--- src/rtl/lock_pkg.sv ---
// Shared types and helpers for the lock requester.
//   ch_state_e     : per-channel FSM state (IDLE/REQ/OWN/REL)
//   ch_rsp_t       : per-channel response bundle driven by lock_req_channel
//   onehot0_check  : 1 when at most one bit of the (zero-extended) vector is set
package lock_pkg;

  localparam int N_CH_DEF  = 4;
  localparam int LEN_W_DEF = 4;

  typedef enum logic [1:0] {
    IDLE = 2'd0,
    REQ  = 2'd1,
    OWN  = 2'd2,
    REL  = 2'd3
  } ch_state_e;

  typedef struct packed {
    logic ready;
    logic req;
    logic done;
    logic busy;
  } ch_rsp_t;

  // Clearing the lowest set bit leaves zero only for zero- or one-hot input.
  function automatic logic onehot0_check(input logic [31:0] v);
    return (v & (v - 32'd1)) == 32'd0;
  endfunction

endpackage

--- src/rtl/lock_req_channel.sv ---
// One requester channel: accepts a hold-length job, requests the lock,
// counts owned cycles (surviving preemption), then releases for one cycle
// while pulsing done.
//   clk, rst_n  : clock, async active-low reset
//   job_valid   : job offer; accepted whenever the channel is IDLE
//   job_len     : owned cycles to hold (0 is treated as 1)
//   grant       : this channel's grant bit from the arbiter
//   rsp         : ready/req/done/busy, all decoded from the state register
module lock_req_channel
  import lock_pkg::*;
#(
  parameter int LEN_W = LEN_W_DEF
) (
  input  logic             clk,
  input  logic             rst_n,
  input  logic             job_valid,
  input  logic [LEN_W-1:0] job_len,
  input  logic             grant,
  output ch_rsp_t          rsp
);

  ch_state_e        state_q, state_d;
  logic [LEN_W-1:0] rem_q, rem_d;
  logic             owned;
  logic             last;

  // req is a pure decode of the state flop, so it drops the instant reset
  // clears the state and never depends combinationally on grant.
  assign rsp.req   = (state_q == REQ) || (state_q == OWN);
  assign rsp.done  = (state_q == REL);
  assign rsp.busy  = (state_q != IDLE);
  assign rsp.ready = (state_q == IDLE);

  assign owned = rsp.req && grant;
  assign last  = (rem_q == LEN_W'(1));

  always_ff @(posedge clk or negedge rst_n) begin
    if (!rst_n) begin
      state_q <= IDLE;
      rem_q   <= '0;
    end else begin
      state_q <= state_d;
      rem_q   <= rem_d;
    end
  end

  always_comb begin
    state_d = state_q;
    rem_d   = rem_q;
    unique case (state_q)
      IDLE: begin
        if (job_valid) begin
          rem_d   = (job_len == '0) ? LEN_W'(1) : job_len;
          state_d = REQ;
        end
      end
      REQ: begin
        if (owned) begin
          if (last) begin
            state_d = REL;
          end else begin
            rem_d   = rem_q - LEN_W'(1);
            state_d = OWN;
          end
        end
      end
      OWN: begin
        if (owned) begin
          // rem stops at 1 on the final owned cycle so it can never wrap.
          if (last) begin
            state_d = REL;
          end else begin
            rem_d = rem_q - LEN_W'(1);
          end
        end else begin
          // Preempted: keep the remaining count and keep requesting.
          state_d = REQ;
        end
      end
      REL: begin
        state_d = IDLE;
      end
      default: begin
        state_d = IDLE;
      end
    endcase
  end

endmodule

--- src/rtl/lock_requester.sv ---
// Requester-side companion to the fixed-priority lock arbiter. Holds N_CH
// independent channels and watches the returned grant vector for protocol
// violations.
//   job_valid/job_len/job_ready : per-channel job handshake
//   req/grant                   : lock request / grant vectors
//   done                        : one-cycle pulse per completed job
//   busy                        : channel not IDLE
//   proto_err/err_clr           : sticky arbiter-violation flag and its clear
module lock_requester
  import lock_pkg::*;
#(
  parameter int N_CH  = N_CH_DEF,
  parameter int LEN_W = LEN_W_DEF
) (
  input  logic                  clk,
  input  logic                  rst_n,
  input  logic [N_CH-1:0]       job_valid,
  input  logic [N_CH*LEN_W-1:0] job_len,
  output logic [N_CH-1:0]       job_ready,
  output logic [N_CH-1:0]       req,
  input  logic [N_CH-1:0]       grant,
  output logic [N_CH-1:0]       done,
  output logic [N_CH-1:0]       busy,
  output logic                  proto_err,
  input  logic                  err_clr
);

  ch_rsp_t [N_CH-1:0] rsp;
  logic               err_set;

  for (genvar i = 0; i < N_CH; i++) begin : g_ch
    lock_req_channel #(.LEN_W(LEN_W)) u_ch (
      .clk       (clk),
      .rst_n     (rst_n),
      .job_valid (job_valid[i]),
      .job_len   (job_len[i*LEN_W +: LEN_W]),
      .grant     (grant[i]),
      .rsp       (rsp[i])
    );
    assign job_ready[i] = rsp[i].ready;
    assign req[i]       = rsp[i].req;
    assign done[i]      = rsp[i].done;
    assign busy[i]      = rsp[i].busy;
  end

  // Violation: more than one grant, or a grant to a channel not requesting.
  assign err_set = !onehot0_check(32'(grant)) || |(grant & ~req);

  // A violation in the same cycle as err_clr keeps the flag set.
  always_ff @(posedge clk or negedge rst_n) begin
    if (!rst_n)        proto_err <= 1'b0;
    else if (err_set)  proto_err <= 1'b1;
    else if (err_clr)  proto_err <= 1'b0;
  end

endmodule

--- config.mk ---
export PLATFORM = ihp-sg13g2
export DESIGN_NAME = lock_requester
export DESIGN_NICKNAME = d
export VERILOG_FILES = /design/src/rtl/lock_pkg.sv /design/src/rtl/lock_req_channel.sv /design/src/rtl/lock_requester.sv
export SDC_FILE = /design/constraint.sdc
export NUM_CORES = 1
export LEC_CHECK = 0
export BUFFER_PORTS_ARGS = -buffer_cell sg13g2_buf_4
export CAP_MARGIN = 20
export CORE_AREA = 20 20 108 102
export DETAILED_ROUTE_END_ITERATION = 10
export DIE_AREA = 0 0 128 122
export PLACE_DENSITY = 0.79
export SKIP_LAST_GASP = 1
export SLEW_MARGIN = 20
export SYNTH_ARGS = -nofsm -noshare
export SYNTH_HDL_FRONTEND = slang
export SYNTH_HIERARCHICAL = 1
export SYNTH_SLANG_ARGS = --single-unit
--- constraint.sdc ---
create_clock -name clk -period 0.9 [get_ports clk]
set_input_delay 0.045 -clock clk [delete_from_list [all_inputs] [get_ports clk]]
set_output_delay 0.045 -clock clk [all_outputs]
set_load 0.01 [all_outputs]
==> flow_summary_export.csv, run 1 <==
group,metric,value,unit
floorplan,dieArea,15600,sq um
sta,post-route-min-period,935,ps
synth,synth-seq-cells,25,
critical_path,reg2reg_from,"g_ch[0].u_ch/state_q[1]",
synth,syn_nets,270,
power,switching_share,36.2,%
cts,cts_made_buffers,5,
synth,post_synth_inst_count,243,
cts,cts_buffer_depth,2,
global_route,grt_max_degree,9,
power,clkPwrFrac,7.0,%
critical_path,crit_fanout,4,
critical_path,r2r_slack,-30,ps
global_route,grt_pass1_vias,2171,
run_status,outcome,"finished with violations",
global_route,grt_remaining_overflow,0,
route,drc,0,
sta,relSlewSlack,91.8,%
floorplan,fp-row-count,20,
synth,synth_warnings,7,
sta,skew,3.45,ps
sta,finalHoldViolations,0,
critical_path,startpoint_type,"flop",
critical_path,cp_data_arrival_time,1000,ps
critical_path,max_stage_delay,200,ps
placement,place_congestion,0.524,
power,power_density,1460,nW/um^2
power,power_frac_comb,56.1,%
critical_path,reg2reg_to,"g_ch[0].u_ch/rem_q[0]",
sta,drv_slew,0,
route,wire_per_inst,23.6,microns
sta,rsz0062_at_grt,"true",
placement,dp_slack,-45.1,ps
finish,mostFrequentLayoutCells,"buf_4 (50), buf_1 (43), o21ai_1 (37)",
floorplan,tap_cells,0,
power,p_int,4320,uW
sta,worst_pin_slew,207,ps
route,vias,2174,
sta,fmax,1070,MHz
power,p_sw,2450,uW
floorplan,start_util,50.9,%
global_route,grt_use_total,7.21,%
global_route,antenna_found_initial,0,
cts,clkSinkCount,25,
synth,synth-seq-area-share,36.2,%
flow_run,drv_cap,0,
critical_path,path_cells,"xor2_1 -> buf_2 -> nand4_1 -> o21ai_1 -> a221oi_1",
finish,num_antenna_cells,0,
critical_path,endpoint,"g_ch[0].u_ch/rem_q[0]",
route,viasPerCell,6.14,
sta,finalSetupViolCount,7,
route,final_antenna_net_count,0,
placement,numPortBuffers,43,
cts,cts_root_buffer,"buf_4",
placement,hpwl,6430,microns
floorplan,die-width,128,microns
synth,syn-cell-area,3380,sq um
cts,cts-htree-levels,2,
floorplan,ios,44,
sta,fin_crit_sh,104,%
global_route,grt_pass1_wl,13000,microns
critical_path,slowest_stage,"dfrbpq_1",
synth,synthFlopType,"dfrbpq_1",
cts,path_clk_slew,50,ps
route,first_pass_iters,4,
finish,fin_cells,354,
cts,cts_tree,"done",
critical_path,path_class,"flop to flop",
power,p_leak,0.160,uW
critical_path,crit_required,960,ps
critical_path,critPathCaptureType,"flop",
synth,avgSynthCellArea,13.9,sq um
route,drt_iter0_markers,85,
placement,dp.cells,333,
finish,drive_above_1_share,30.2,%
route,drt_wl_total,8350,microns
floorplan,chipHeight,122,microns
cts,clk_latency,190,ps
finish,fin_nets,380,
finish,syn_to_final_growth,37.0,%
run_status,violations,"negative setup slack",
sta,layout_setup_ws,-34.6,ps
critical_path,crit_start,"g_ch[0].u_ch/state_q[1]",
power,vdd.ir_drop.worst,13500,uV
hold_path,hp-class,"primary input to flop",
floorplan,core_area,6640,sq um
synth,synth_cell_types,26,
power,power.share.sequential,37.0,%
sta,drv_fanout,0,
finish,mostFrequentLayoutCell,"buf_4",
critical_path,rr_worst_depth,5,
==> what timing repair did <==
item                                   4_1_cts  5_1_grt
setup endpoints to repair                   17       30
gates resized for setup                      7       35
endpoints found under the hold margin        0        0
pin swaps                                    6       26
setup buffers                                6        8
hold buffers                                 0        0
==> sequential cells by signal (all words and copies together) (netlist names) <==
name               cells
proto_err              1
g_ch.u_ch/rem_q       16
g_ch.u_ch/state_q      8
==> worst min-delay path by stage <==
stage | from | endpoint | slack (ps) | depth (start not counted)
after floorplan | rst_n | g_ch[0].u_ch/rem_q[0] | 140 | 0
after global placement | job_len[14] | g_ch[3].u_ch/rem_q[2] | 250 | 3
after detailed placement | job_len[5] | g_ch[1].u_ch/rem_q[1] | 260 | 3
after CTS | job_len[2] | g_ch[0].u_ch/rem_q[2] | 50 | 3
after global routing | job_len[2] | g_ch[0].u_ch/rem_q[2] | 50 | 3
final | job_len[2] | g_ch[0].u_ch/rem_q[2] | 50 | 3
==> cells by family (layout without fill, tap and decap cells) <==
family / Yosys count / in the layout / synth area share [%]
flops: 25 / 25 / 36.2
compound gates: 87 / 87 / 26.8
simple gates: 94 / 94 / 27.1
xor+xnor: 4 / 4 / 1.72
buf+inv: 33 / 144 / 8.11
==> synthesized netlist by cell type, types with 5 or more instances <==
cell type	n	area, sq um
a221oi_1	12	174
or3_1	8	102
o21ai_1	37	336
a22oi_1	9	97.6
inv_1	25	136
nand3_1	12	109
nor2_1	16	116
nand3b_1	9	114
a21oi_1	21	191
and2_1	5	45.4
dfrbpq_1	25	1220
nand2_1	8	58.1
nand2b_1	7	63.5
==> critical path, delay by kind of cell (launching register included) <==
family / cells / cell delay (ps)
buf+inv: 1 / 140
compound gates: 2 / 180
simple gates: 1 / 130
flops: 1 / 200
xor+xnor: 1 / 160
==> power by group through the flow <==
stage | clock network [uW] | logic (uW) | registers [uW]
floorplan | 0 | 1820 | 2490
global placement | 0 | 3180 | 2440
detailed placement | 0 | 3240 | 2470
CTS | 477 | 3380 | 2440
global route | 523 | 4110 | 2530
finish | 473 | 3800 | 2500
==> layer usage <==
metal   routed length [microns]  track usage [%]  vias up
Metal3                     3680             11.4       27
Metal2                     4600             18.3     1020
Metal1                        -                -     1127
Metal5                        0                0        -
Metal4                       73                0        0
==> area by class of cell <==
class	instances	area [sq um]
inverters	29	183
fillers	322	2010
flip-flops and latches	25	1240
multi-input cells	185	1930
clock buffers	5	72.6
clock inverters	3	16.3
repair buffers	107	1180
==> stage by stage <==
stage | TNS (ps) | cell area, sq um | power, uW | hold slack [ps] | utilization, %
after floorplan | -633 | 3380 | 4320 | 142 | -
after detailed placement | -138 | 4290 | 5710 | 259 | 64.6
after global routing | -955 | 4630 | 7160 | 53.2 | 69.8
final | -90.8 | 4630 | 6770 | 46.7 | 69.8
after CTS | -4.93 | 4450 | 6300 | 46.6 | 67.0
after global placement | 0 | 4290 | 5620 | 250 | 64.6
Note: power is estimated with default switching activity, not from simulation.
==> run 2, diff against run 1 <==
--- a/config.mk
+++ b/config.mk
@@ -11,7 +11,6 @@
 export DETAILED_ROUTE_END_ITERATION = 10
 export DIE_AREA = 0 0 128 122
 export PLACE_DENSITY = 0.79
-export SKIP_LAST_GASP = 1
 export SLEW_MARGIN = 20
 export SYNTH_ARGS = -nofsm -noshare
 export SYNTH_HDL_FRONTEND = slang
==> run 2 against run 1 <==
Effect of this change:
- the flow still finishes with violations (negative setup slack)
- total power shrank 0.33%
- register-to-register slack barely moved
- wire length is 1.5% lower
- largest power group unchanged
- first-iteration DRC count up 31%
- maximum frequency is 0.72% lower
- die area unchanged
==> flow_summary_export.csv, run 2 (synthesis gave the netlist of run 1 again) <==
group,metric,value,unit
run_status,outcome,"finished with violations",
run_status,violations,"negative setup slack",
critical_path,reg2reg_to,"g_ch[0].u_ch/rem_q[0]",
floorplan,ios,44,
sta,finalHoldViolations,0,
cts,path_clk_slew,50,ps
floorplan,core_area,6640,sq um
critical_path,startpoint_type,"flop",
finish,mostFrequentLayoutCells,"buf_4 (49), buf_1 (42), o21ai_1 (37)",
floorplan,start_util,50.9,%
sta,whs,49.7,ps
sta,fmax,1060,MHz
sta,layout_setup_ws,-41.4,ps
cts,cts_tree,"done",
critical_path,path_class,"flop to flop",
floorplan,fp-row-count,20,
sta,skew,2.14,ps
finish,top_regs,"g_ch.u_ch/rem_q x16, g_ch.u_ch/state_q x8, proto_err x1",
critical_path,cp_data_arrival_time,1000,ps
route,drt_iter0_markers,111,
finish,mostFrequentLayoutCell,"buf_4",
global_route,grt_pass1_vias,2173,
floorplan,dieArea,15600,sq um
global_route,grt_pass1_wl,13000,microns
sta,drv_fanout,0,
critical_path,rr_worst_depth,5,
critical_path,crit_required,960,ps
cts,cts_made_buffers,5,
hold_path,hold_path_depth,3,
finish,num_antenna_cells,0,
flow_run,drv_cap,0,
route,final_antenna_net_count,0,
sta,rsz0062_at_grt,"true",
sta,fin_crit_sh,105,%
floorplan,tap_cells,0,
finish,final_util,69.5,%
sta,relSlewSlack,91.9,%
finish,top_register,"g_ch.u_ch/rem_q",
floorplan,die-width,128,microns
sta,drv_slew,0,
finish,largest_reg_flops,16,
route,drc,0,
cts,clkSinkCount,25,
finish,syn_to_final_growth,36.6,%
hold_path,min_to,"g_ch[0].u_ch/rem_q[2]",
route,vias,2197,
finish,drive_above_1_share,30.5,%
global_route,grt_max_degree,9,
global_route,grt_use_total,7.21,%
hold_path,worst_hold_startpoint,"job_len[2]",
sta,fin_setup_tns,-88.3,ps
finish,fillers,330,
critical_path,reg2reg_from,"g_ch[0].u_ch/state_q[1]",
cts,cts_buffer_depth,2,
power,p_leak,0.160,uW
cts,hold_buffers,0,
power,power_density,1460,nW/um^2
global_route,antenna_found_initial,0,
hold_path,hp-class,"primary input to flop",
sta,finalSetupViolCount,7,
cts,clk_latency,190,ps
route,drt_wl_total,8220,microns
placement,dpl-instance-area,4290,sq um
floorplan,chipHeight,122,microns
route,viasPerCell,6.21,
placement,place_congestion,0.524,
global_route,grt_remaining_overflow,0,
sta,post-route-min-period,941,ps
finish,final_area,4620,sq um
critical_path,r2r_slack,-40,ps
placement,numPortBuffers,43,
sta,worst_pin_slew,203,ps
route,wire_per_inst,23.2,microns
finish,fin_nets,380,
placement,hpwl,6430,microns
power,vdd.ir_drop.worst,13600,uV
route,first_pass_iters,4,
cts,cts_root_buffer,"buf_4",
critical_path,critPathCaptureType,"flop",
critical_path,crit_fanout,4,
cts,cts-htree-levels,2,
run 2: worst max-delay path, stage by stage (launching register included):
cell and delay (ps):
dfrbpq_1 200, xor2_1 170, buf_2 140, nand4_1 130, o21ai_1 70, a221oi_1 100
run 2: cell type report:
| class | instances | area (sq um) | area share, % |
|---|---|---|---|
| clock buffer | 5 | 72.6 | 1.57 |
| timing repair buffer | 107 | 1180 | 25.5 |
| sequential | 25 | 1250 | 27.0 |
| multi-input combinational | 185 | 1920 | 41.6 |
| clock inverter | 3 | 16.3 | 0.354 |
| inverter | 29 | 183 | 3.97 |
run 2: repair_timing:
action                                  CTS  global route
endpoints found under the setup margin   17            29
cloned                                    0             0
setup buffers                             6             8
pin swaps                                 6            28
resized for setup                         8            36
run 2: how the worst max path moves through the flow:
stage,start,to,cells past startpoint
final,g_ch[0].u_ch/state_q[1],g_ch[0].u_ch/rem_q[0],5
after global routing,g_ch[2].u_ch/state_q[1],g_ch[2].u_ch/rem_q[0],5
after CTS,g_ch[2].u_ch/state_q[0],job_ready[2],4
after detailed placement,g_ch[3].u_ch/state_q[1],g_ch[3].u_ch/rem_q[0],5
after global placement,g_ch[2].u_ch/state_q[0],g_ch[2].u_ch/rem_q[2],5
after floorplan,g_ch[2].u_ch/state_q[1],g_ch[2].u_ch/rem_q[0],6
run 2: power breakdown:
part / internal, uW / switching [uW]
Combinational: 1840 / 1930
Sequential: 2260 / 251
Clock: 216 / 252
run 2: through the flow:
step	instances	worst slack (ps)	power, uW
after floorplan	243	-60.7	4320
after global placement	333	10.2	5620
after detailed placement	333	-45.1	5710
after CTS	347	0.0132	6300
after global routing	354	-104	7160
final	354	-41.4	6750
run 2: metal layers:
metal | wire length (microns) | GRT usage [%]
Metal3 | 3680 | 11.4
Metal5 | 0 | 0
Metal4 | 179 | 0
Metal2 | 4360 | 18.3
==> run 3, diff against run 2 <==
--- a/config.mk
+++ b/config.mk
@@ -10,7 +10,7 @@
 export CORE_AREA = 20 20 108 102
 export DETAILED_ROUTE_END_ITERATION = 10
 export DIE_AREA = 0 0 128 122
-export PLACE_DENSITY = 0.79
+export PLACE_DENSITY = 0.76
 export SLEW_MARGIN = 20
 export SYNTH_ARGS = -nofsm -noshare
 export SYNTH_HDL_FRONTEND = slang
==> constraint.sdc (replaced) <==
create_clock -name clk -period 1.1 [get_ports clk]
set_input_delay 0.055 -clock clk [delete_from_list [all_inputs] [get_ports clk]]
set_output_delay 0.055 -clock clk [all_outputs]
set_load 0.01 [all_outputs]
==> run 3 against run 2 <==
Effect of this change:
- the run now ends clean
- final cell count is 12% lower
- design area is 10% lower
- sequential share of layout area is 2.4 points higher
- critical path depth is 1 lower
- worst setup slack better by 120 ps
- register-to-register slack better by 130 ps
- clock skew is 2.8 ps higher
- die area stayed put
==> flow_summary_export.csv, run 3 (synthesis gave the netlist of run 1 again) <==
group,metric,value,unit
placement,place_congestion,0.528,
critical_path,startpoint_type,"flop",
cts,clkSinkCount,25,
global_route,grt_use_total,6.56,%
floorplan,die-width,128,microns
sta,drv_slew,0,
route,final_antenna_net_count,0,
cts,path_clk_slew,50,ps
global_route,grt_pass1_vias,1980,
critical_path,critPathCaptureType,"primary output",
finish,mostFrequentLayoutCell,"buf_4",
route,drt_iter0_markers,133,
route,vias,1991,
cts,cts-htree-levels,2,
sta,fin_setup_tns,0,ps
cts,cts_root_buffer,"buf_4",
placement,dpl-instance-area,4070,sq um
hold_path,hp-class,"primary input to flop",
sta,rsz0062_at_grt,"false",
finish,syn_to_final_growth,22.9,%
power,vdd.ir_drop.worst,10800,uV
global_route,antenna_found_initial,0,
placement,numPortBuffers,43,
flow_run,drv_cap,0,
sta,worst_pin_slew,227,ps
finish,drive_above_1_share,20.3,%
cts,clk_latency,200,ps
global_route,grt_remaining_overflow,0,
critical_path,r2r_slack,90,ps
power,p_leak,0.178,uW
route,drc,0,
route,wire_per_inst,23.1,microns
finish,final_util,62.6,%
placement,dp_slack,109,ps
cts,hold_buffers,0,
sta,skew,4.93,ps
sta,layout_setup_ws,75.1,ps
finish,fin_nets,337,
sta,relSlewSlack,90.9,%
finish,largest_reg_flops,16,
floorplan,ios,44,
sta,post-route-min-period,1020,ps
finish,num_antenna_cells,0,
cts,postCtsSetupRepairBufs,0,
critical_path,cp_data_arrival_time,970,ps
critical_path,crit_required,1040,ps
power,power_density,1160,nW/um^2
floorplan,core_area,6640,sq um
finish,top_register,"g_ch.u_ch/rem_q",
route,viasPerCell,6.40,
sta,fin_crit_sh,93.2,%
critical_path,crit_fanout,4,
cts,cts_buffer_depth,2,
floorplan,fp-row-count,20,
sta,drv_fanout,0,
finish,mostFrequentLayoutCells,"buf_4 (48), o21ai_1 (37), inv_1 (28)",
floorplan,dieArea,15600,sq um
cts,cts_resized,0,
floorplan,chipHeight,122,microns
global_route,grt_pass1_wl,11800,microns
placement,hpwl,5860,microns
finish,final_area,4150,sq um
sta,fmax,976,MHz
cts,cts_made_buffers,5,
sta,finalSetupViolCount,0,
route,drt_wl_total,7190,microns
route,first_pass_iters,4,
floorplan,tap_cells,0,
global_route,grt_max_degree,9,
power,power,4810,uW
finish,top_regs,"g_ch.u_ch/rem_q x16, g_ch.u_ch/state_q x8, proto_err x1",
critical_path,path_class,"flop to primary output",
cts,cts_tree,"done",
run_status,outcome,"completed",
floorplan,start_util,50.9,%
sta,finalHoldViolations,0,
## run 3: changes by cell type in the layout (fill, tap and decap cells not counted), sizes merged
cell	delta
buf	-43
## run 3: metal layers
metal	part of all wire [%]	up-vias	global-route usage [%]	wire length, microns
Metal2	55	897	17.4	3940
Metal3	42	55	9.83	3030
Metal4	2.9	0	0	212
Metal1	-	1039	-	-
Metal5	0	-	0	0
## run 3: where the power goes
group	internal, uW	switching [uW]	total, uW
registers	1810	255	2060
clock network	176	204	381
logic	1070	1290	2360
total	3060	1750	4810
## run 3: worst max-delay path, cell delays in order (launching register included)
cell	delay (ps)
dfrbpq_1	220
xor2_1	240
buf_1	130
buf_1	90
buf_4	100
## run 3: metrics by stage
stage	cells	hold slack [ps]
2_1_floorplan	243	152
3_3_place_gp	303	251
3_5_place_dp	303	249
4_1_cts	311	37.4
5_1_grt	311	27.3
6_report	311	46.1
## run 3: cell type report
class	instances	area, sq um
inverters	29	180
flip-flops and latches	25	1220
clock inverters	3	16.3
clock buffers	5	72.6
multi-input cells	185	1880
repair buffers	64	780
fillers	370	2490
## run 3: path summary, 6_finish.rpt
| path | cells past startpoint | end | start |
|---|---|---|---|
| max in group asynchronous | 2 | g_ch[1].u_ch/state_q[1] | rst_n |
| max | 4 | req[3] | g_ch[3].u_ch/state_q[1] |
| max reg2reg | 6 | g_ch[3].u_ch/rem_q[0] | g_ch[3].u_ch/state_q[1] |
| min | 3 | g_ch[3].u_ch/state_q[1] | grant[3] |
| min reg2reg | 2 | g_ch[3].u_ch/rem_q[3] | g_ch[3].u_ch/rem_q[3] |
| min in group asynchronous | 1 | g_ch[1].u_ch/state_q[0] | rst_n |
